===== config.mk =====
export PLATFORM = ihp-sg13g2
export DESIGN_NAME = bus_ctrl
export DESIGN_NICKNAME = d
export VERILOG_FILES = /design/src/rtl/bus_ctrl.sv
export SDC_FILE = /design/constraint.sdc
export NUM_CORES = 2
export LEC_CHECK = 0
export BUFFER_PORTS_ARGS = -buffer_cell sg13g2_buf_2
export CAP_MARGIN = 0
export CORE_MARGIN = 22
export CORE_UTILIZATION = 35
export CTS_CLUSTER_SIZE = 8
export DETAILED_ROUTE_END_ITERATION = 6
export SKIP_CTS_REPAIR_TIMING = 1
export SYNTH_ARGS = -nofsm -noshare
export SYNTH_HDL_FRONTEND = slang
export SYNTH_SLANG_ARGS = --single-unit

===== constraint.sdc =====
create_clock -name clk -period 1.9 [get_ports clk]
set_input_delay 0 -clock clk [delete_from_list [all_inputs] [get_ports clk]]
set_output_delay 0 -clock clk [all_outputs]
set_load 0.05 [all_outputs]

===== src/rtl/bus_ctrl.sv =====
// bus_ctrl: responder end of the core memory/GPIO grant handshake.
// Round-robin arbitration among NUM_CORES requesters. One access is served at
// a time against a shared byte RAM or a small GPIO register window. Each access
// takes three cycles: IDLE (sample/arbitrate), ACCESS, RESP (grant pulse).
//
// Ports:
//   clk            system clock, rising edge
//   reset          asynchronous, active-high reset
//   grant_request  per-core request, held until granted
//   rw             per-core direction, 1 = write, 0 = read
//   address        per-core 9-bit address, bit 8 selects GPIO; core i at [9i+8:9i]
//   data_out       per-core write data; core i at [8i+7:8i]
//   grant_given    one-hot completion pulse, one cycle, in RESP
//   data_in        read data, valid while a grant_given bit is high
//   load_en        program-load write strobe, independent of the FSM
//   load_addr      program-load address
//   load_data      program-load data
//   gpio_in        external inputs, asynchronous to clk
//   gpio_out       GPIO output register
//   busy           high in ACCESS and RESP
//
// state  | meaning
// IDLE   | waiting; picks the next requester after rr_ptr and latches its request
// ACCESS | performs the latched RAM/GPIO access
// RESP   | drives grant_given and data_in for the served core

module bus_ctrl #(
  parameter int NUM_CORES = 2,
  parameter int RAM_AW    = 8,
  parameter int GPIO_W    = 8
) (
  input  logic                   clk,
  input  logic                   reset,
  input  logic [NUM_CORES-1:0]   grant_request,
  input  logic [NUM_CORES-1:0]   rw,
  input  logic [9*NUM_CORES-1:0] address,
  input  logic [8*NUM_CORES-1:0] data_out,
  output logic [NUM_CORES-1:0]   grant_given,
  output logic [7:0]             data_in,
  input  logic                   load_en,
  input  logic [RAM_AW-1:0]      load_addr,
  input  logic [7:0]             load_data,
  input  logic [GPIO_W-1:0]      gpio_in,
  output logic [GPIO_W-1:0]      gpio_out,
  output logic                   busy
);

  localparam int PW = (NUM_CORES > 1) ? $clog2(NUM_CORES) : 1;
  localparam int XW = (GPIO_W > 8) ? GPIO_W : 8;

  typedef enum logic [1:0] {IDLE, ACCESS, RESP} state_t;

  state_t state, state_nx;

  // rr_ptr doubles as the index of the core being served once latched
  logic [PW-1:0]   rr_ptr;
  logic [PW-1:0]   win;
  logic            win_valid;
  logic            lat_rw;
  logic [8:0]      lat_addr;
  logic [7:0]      lat_wdata;
  logic [7:0]      ram [2**RAM_AW];
  logic [GPIO_W-1:0] gpio_meta, gpio_sync;
  logic [XW-1:0]   gpio_out_ext, gpio_sync_ext, wdata_ext;
  logic [7:0]      rdata;
  logic            ram_we;
  logic            gpio_we;

  assign gpio_out_ext  = XW'(gpio_out);
  assign gpio_sync_ext = XW'(gpio_sync);
  assign wdata_ext     = XW'(lat_wdata);

  // First requester strictly after rr_ptr, wrapping modulo NUM_CORES
  always_comb begin
    win       = '0;
    win_valid = 1'b0;
    for (int k = 1; k <= NUM_CORES; k++) begin
      if (!win_valid && grant_request[(int'(rr_ptr) + k) % NUM_CORES]) begin
        win_valid = 1'b1;
        win       = PW'((int'(rr_ptr) + k) % NUM_CORES);
      end
    end
  end

  always_ff @(posedge clk or posedge reset) begin
    if (reset) begin
      state <= IDLE;
    end else begin
      state <= state_nx;
    end
  end

  always_comb begin
    state_nx = state;
    busy     = 1'b0;
    ram_we   = 1'b0;
    gpio_we  = 1'b0;
    case (state)
      IDLE: begin
        if (win_valid) state_nx = ACCESS;
      end
      ACCESS: begin
        busy     = 1'b1;
        ram_we   = lat_rw && !lat_addr[8];
        gpio_we  = lat_rw && lat_addr[8] && (lat_addr[7:0] == 8'h00);
        state_nx = RESP;
      end
      RESP: begin
        busy     = 1'b1;
        state_nx = IDLE;
      end
      default: state_nx = IDLE;
    endcase
  end

  always_comb begin
    rdata = 8'h00;
    if (lat_addr[8]) begin
      if (lat_addr[7:0] == 8'h00)      rdata = gpio_out_ext[7:0];
      else if (lat_addr[7:0] == 8'h01) rdata = gpio_sync_ext[7:0];
    end else begin
      rdata = ram[lat_addr[RAM_AW-1:0]];
    end
  end

  always_ff @(posedge clk or posedge reset) begin
    if (reset) begin
      rr_ptr    <= PW'(NUM_CORES - 1);
      lat_rw    <= 1'b0;
      lat_addr  <= '0;
      lat_wdata <= '0;
    end else if (state == IDLE && win_valid) begin
      rr_ptr    <= win;
      lat_rw    <= rw[win];
      lat_addr  <= address[9*win +: 9];
      lat_wdata <= data_out[8*win +: 8];
    end
  end

  always_ff @(posedge clk or posedge reset) begin
    if (reset) begin
      grant_given <= '0;
      data_in     <= 8'h00;
      gpio_out    <= '0;
      gpio_meta   <= '0;
      gpio_sync   <= '0;
    end else begin
      gpio_meta   <= gpio_in;
      gpio_sync   <= gpio_meta;
      grant_given <= '0;
      data_in     <= 8'h00;
      if (state == ACCESS) begin
        grant_given[rr_ptr] <= 1'b1;
        data_in             <= lat_rw ? 8'h00 : rdata;
      end
      if (gpio_we) gpio_out <= wdata_ext[GPIO_W-1:0];
    end
  end

  // Program load comes last so it wins a same-address collision;
  // a same-edge read already captured the old value through rdata.
  always_ff @(posedge clk) begin
    if (ram_we)  ram[lat_addr[RAM_AW-1:0]] <= lat_wdata;
    if (load_en) ram[load_addr]            <= load_data;
  end

endmodule


=== Yosys cells after proc, flatten, opt, wreduce, memory -nomap -nowiden ===
Memory sizes are Yosys's and may differ from the RTL's.
Cells that the tools add are included.

* Output and inout bits: 19
* Register bits after elaboration: 55
* Memories: 1
* Memory bits (writable): 2048
* Word-level logic and storage cells: 67
* Input port bits: 65

* Multiply operators: 1
* Shift-type cells: 2
* Bitwise operators: 2
* Reduce and logical (&&, ||, !) cells: 11
* Multiplexer cells: 29
* $lt $le $gt $ge: 5
* Add/subtract/negate cells: 2
* Equal/unequal tests: 4

{| class="wikitable"
|+ Memory list
! name !! words !! bits a word !! read ports !! clocked after memory_dff !! write ports !! line !! text
|-
| ram || 256 || 8 || 1 || 0 || 2 || 62 || <nowiki>logic [7:0] ram [2**RAM_AW];</nowiki>
|}

{| class="wikitable"
|+ Operators with widths
! kind !! number
|-
| $mux W8 || 5
|-
| $mux W1 || 20
|-
| $shiftx A18 B6 Y9 || 1
|-
| $shiftx A16 B5 Y8 || 1
|-
| $eq A8 B1 Y1 const B || 1
|-
| $logic_not A8 Y1 || 1
|-
| $logic_and A1 B1 Y1 || 6
|-
| $lt A2 B3 Y1 const B || 2
|-
| $mul A4 B1 Y5 const A || 1
|-
| $lt A1 B2 Y1 const B || 2
|-
| $mux W2 || 2
|-
| $pmux W2 S2 || 1
|-
| $add A1 B1 Y1 const B || 2
|-
| $and A1 B1 Y1 const A || 2
|-
| $eq A2 B1 Y1 const B || 1
|-
| $eq A2 B2 Y1 const B || 1
|-
| $logic_not A1 Y1 || 2
|-
| $logic_not A2 Y1 || 1
|-
| $ne A2 B2 Y1 const B || 1
|-
| $reduce_or A2 Y1 || 1
|-
| $demux W1 S1 || 1
|-
| $ge A1 B1 Y1 const B || 1
|}

=== Longest topological paths before layout ===
* Depth in word-level cells: 11
* Gate-level depth with buffers: 13
* Depth with buffers taken out: 8

=== Worst setup path after synthesis ===
OpenSTA, ideal clock, no wires.

* Path type: flip-flop to flip-flop
* Start: reg lat_addr[1]
* End: reg data_in[3]
* Cell stages (with the launch flop): 10
* Arrival time: 1.367 ns
* Buffers on the path: 4
* Clock period less this slack: 1.505 ns
* Setup slack: 0.395 ns
* Required time: 1.762 ns
* Setup time: 0.138 ns
* Cell sequence: dfrbpq_1 > buf_8 > buf_8 > buf_8 > buf_4 > mux4_1 > mux4_1 > a221oi_1 > and4_1 > a221oi_1

* Word-level cells in the longest chain between the ends: 6
* Elaborated cells on any way between the ends: 8
* Those cells by class: eq/ne (1); mux (5); reduce/logical (1); memory (1)

{| class="wikitable"
|+ Ends and longest elaborated chain
! item !! line !! text
|-
| start: declaration || 60 || <nowiki>logic [8:0] lat_addr;</nowiki>
|-
| start signal: assignment || 135 || <nowiki>lat_addr <= address[9*win +: 9];</nowiki>
|-
| parallel branches: the longest is 3 deep, another holds $mem_v2 Z256 W8 || -- ||
|-
| $mux W8 (*) || 118 || <nowiki>if (lat_addr[8]) begin</nowiki>
|-
| $mux W8 (*) || 154 || <nowiki>data_in <= lat_rw ? 8'h00 : rdata;</nowiki>
|-
| $mux W8 (*) || 152 || <nowiki>if (state == ACCESS) begin</nowiki>
|-
| end signal: assignment || 154 ||
|-
| end: declaration || 39 || <nowiki>output logic [7:0] data_in,</nowiki>
|}

Every way passes the cells marked *.
A chain may end at the register's enable or synchronous reset.

=== Worst setup path in the final report ===
* Start: reg lat_addr[1]
* End: reg data_in[4]

The elaborated chain is that of the path after synthesis.

==> impl_metrics.json <==
{
  "outcome": "finished, violations left",
  "violations": "max-fanout violations, negative setup slack",
  "drv_slew": 0,
  "ys_types": 38,
  "p_int_mw": 126.4,
  "worstMarginPinSlew_ns": 0.5650,
  "die_w_um": 849.6,
  "peakVddDrop_mv": 22.36,
  "ys_seq_area_share_pct": 45.35,
  "fin_nets": 13200,
  "cts_num_sinks": 2103,
  "fin_skew_ns": 0.02034,
  "cp-end-kind": "flop",
  "hold_viol_final": 0,
  "power.density_nw_per_um2": 608.3,
  "ant_nets": 0,
  "vias": 87200,
  "worstSetupPathType": "reg2reg",
  "insertion_delay_ns": 0.51,
  "cts_htree_levels": 6,
  "crit_start": "lat_addr[1]$_DFFE_PP0P_",
  "die_h_um": 849.6,
  "drt_iter0_drc": 6141,
  "grt_overflow": 0,
  "portBuffers": 83,
  "clk_pin_slew_worst_paths_ns": 0.03,
  "combPwrFrac_pct": 30.1,
  "sequentialPowerShare_pct": 43.1,
  "hold_path.startpoint": "gpio_meta[7]$_DFF_PP0_",
  "grtUsageTotal_pct": 11.03,
  "synth_cells": 9496,
  "fmax_mhz": 462.0,
  "n_fill_cell": 36750,
  "initial_utilization_pct": 35.20,
  "areaGrowthSynthToFinish_pct": 21.83,
  "nWellTaps": 0,
  "hp-class": "reg2reg",
  "crit_required_ns": 2.28,
  "routed_wl_um": 647000,
  "coreArea_um2": 645400,
  "p_switching_mw": 41.92,
  "post-route-min-period_ns": 2.165,
  "viasPerCell": 6.607,
  "drive_above_1_share_pct": 15.76,
  "antenna_found_initial": 28,
  "critPathMaxFanout": 7,
  "place_congestion": 0.5702,
  "hold-worst-slack_ns": 0.1906,
  "cts_tree": "done",
  "timing.final.crit_share_pct": 113.9,
  "synth_warnings": 1,
  "syn-cell-area_um2": 227200,
  "reg2reg_from": "lat_addr[1]$_DFFE_PP0P_",
  "cts_buffers": 332,
  "dr.pass1.iters": 5,
  "ys_dominant_reg_cell": "dfrbpq_1",
  "worstPathArrival_ns": 2.54,
  "grt_pass1_wl_um": 873900,
  "max_cap_viol_count": 0,
  "syn_avg_cell_area_um2": 23.92,
  "slew_headroom_pct": 77.47,
  "swShare_pct": 24.90,
  "drv_fanout": 5,
  "pwr-share-clk_pct": 26.7,
  "rsz0062_at_grt": "true",
  "wire_per_inst_um": 49.02,
  "dpl.hpwl_um": 501500,
  "ios": 84,
  "fp.dieArea_um2": 721900,
  "setup_slack_ns": -0.2647,
  "pre_cts_ws_ns": -0.4961,
  "rows": 212,
  "grt_pass1_vias": 89410,
  "yosys_register_bits": 2103,
  "startpoint_type": "flop",
  "power.static_leakage_nw": 25220,
  "grt_max_degree": 17,
  "drcViolationCount": 0,
  "cts-root-buf": "buf_16",
  "clockBufferDepth": 4,
  "final-setup-viol-count": 8
}
[final timing paths]
path	slack [ns]	cells past startpoint	end
max in group asynchronous	0.99	6	data_in[6]$_DFF_PP0_
hold / removal	0.19	0	gpio_sync[7]$_DFF_PP0_
setup reg to reg	-0.26	13	data_in[4]$_DFF_PP0_
hold reg to reg	0.19	0	gpio_sync[7]$_DFF_PP0_
min in group asynchronous	0.30	4	gpio_out[6]$_DFFE_PP0P_
setup / recovery	-0.26	13	data_in[4]$_DFF_PP0_
[state kept, by name, summed over array words and instances, names as in the netlist]
register     cells
ram           2048
lat_addr         9
data_in          8
gpio_meta        8
gpio_out         8
gpio_sync        8
lat_wdata        8
grant_given      2
state            2
lat_rw           1
rr_ptr           1
[stage by stage]
step	util, %	TNS (ns)	instances	power [mW]	cell area (um^2)
after global placement	39.65	-31.75	12690	121.3	255900
after detailed placement	39.65	-34.32	12690	121.5	255900
after CTS	42.39	-92.81	13080	165.9	273600
after global routing	42.88	-3.731	13200	172.4	276700
after floorplan	-	0	11540	102.5	242000
final	42.88	-1.852	13200	168.3	276800
[power groups by stage]
stage / combinational [mW] / sequential, mW / clock [mW]
3_5_place_dp: 48.4 / 73.1 / 0
5_1_grt: 52.9 / 73.1 / 46.4
6_report: 50.7 / 72.6 / 45.0
3_3_place_gp: 48.3 / 73.0 / 0
4_1_cts: 48.6 / 72.6 / 44.7
2_1_floorplan: 30.8 / 71.7 / 0
[cells by family (layout without fill, tap and decap cells)]
| logic type | after synthesis | count (layout) | share of synthesized area, % |
|---|---|---|---|
| AO/OA/AOI/OAI | 302 | 302 | 1.401 |
| XOR/XNOR | 1 | 1 | 0.006390 |
| buffers and inverters | 1396 | 3047 | 7.588 |
| flip-flops | 2103 | 2103 | 45.35 |
| multiplexers | 4667 | 4667 | 41.76 |
| other | 1 | 2052 | 0.003195 |
| AND/OR/NAND/NOR | 1026 | 1026 | 3.893 |
[layout make-up]
cell class	count	area (um^2)	share of cell area, %
Multi-Input combinational cell	5996	107100	38.71
Sequential cell	2103	103000	37.23
Timing Repair Buffer	2636	33900	12.25
Clock buffer	389	17650	6.376
Tie cell	2048	14860	5.371
Inverter	21	156.0	0.05638
Antenna cell	4	21.77	0.007867
Clock inverter	1	5.443	0.001967
[layout by cell type, fill, tap and decap left out, types with 7 or more instances in the layout]
cell           netlist  final
nor4_2               3      7
tiehi                1   2048
buf_4              234    340
dlygate4sd3_1        0     87
buf_2              325    566
mux2_2               0      7
buf_8              261    493
a221oi_1            40     40
nand2_2            132    147
dfrbpq_1          2103   2101
a21oi_2              0      9
buf_1              540   1086
a22oi_1            121    121
or2_1               11     10
nor3_1              26     24
mux4_1             510    510
and2_1              45     45
nor3_2               7      9
nor2_2              21     26
nand2_1            278    263
nor2_1             258    253
mux2_1            4157   4150
nand3_1            106    106
a21oi_1             70     61
inv_1               17     17
nor2b_1             15     14
nand2b_1            73     68
nand4_1             23     23
buf_16              15    453
o21ai_1             68     68
[cell usage after synthesis (68+ instances only)]
cell type / n / share of area (%)
a21oi_1: 70 / 0.28
a22oi_1: 121 / 0.58
buf_1: 540 / 1.7
buf_2: 325 / 1.3
buf_4: 234 / 1.5
buf_8: 261 / 2.7
dfrbpq_1: 2103 / 45
mux2_1: 4157 / 33
mux4_1: 510 / 8.6
nand2_1: 278 / 0.89
nand2_2: 132 / 0.63
nand2b_1: 73 / 0.29
nand3_1: 106 / 0.42
nor2_1: 258 / 0.82
o21ai_1: 68 / 0.27
[routing by layer]
layer	global-route usage (%)	up-vias	routed length, um
Metal1	-	41920	-
Metal2	24.53	42030	302400
Metal3	18.93	3047	303000
Metal4	0.8955	196	35960
Metal5	0.2673	-	5611
[critical path, stage by stage (launching register included)]
cell and delay (ns):
dfrbpq_2 0.23, buf_16 0.12, buf_16 0.09, buf_4 0.09, buf_8 0.09, buf_1 0.11
o21ai_1 0.16, a22oi_1 0.18, a221oi_1 0.27, nor2b_1 0.23, buf_2 0.13, a21oi_1 0.07
nor4_2 0.16, a221oi_1 0.10
Power figures use the tool's default switching activity.
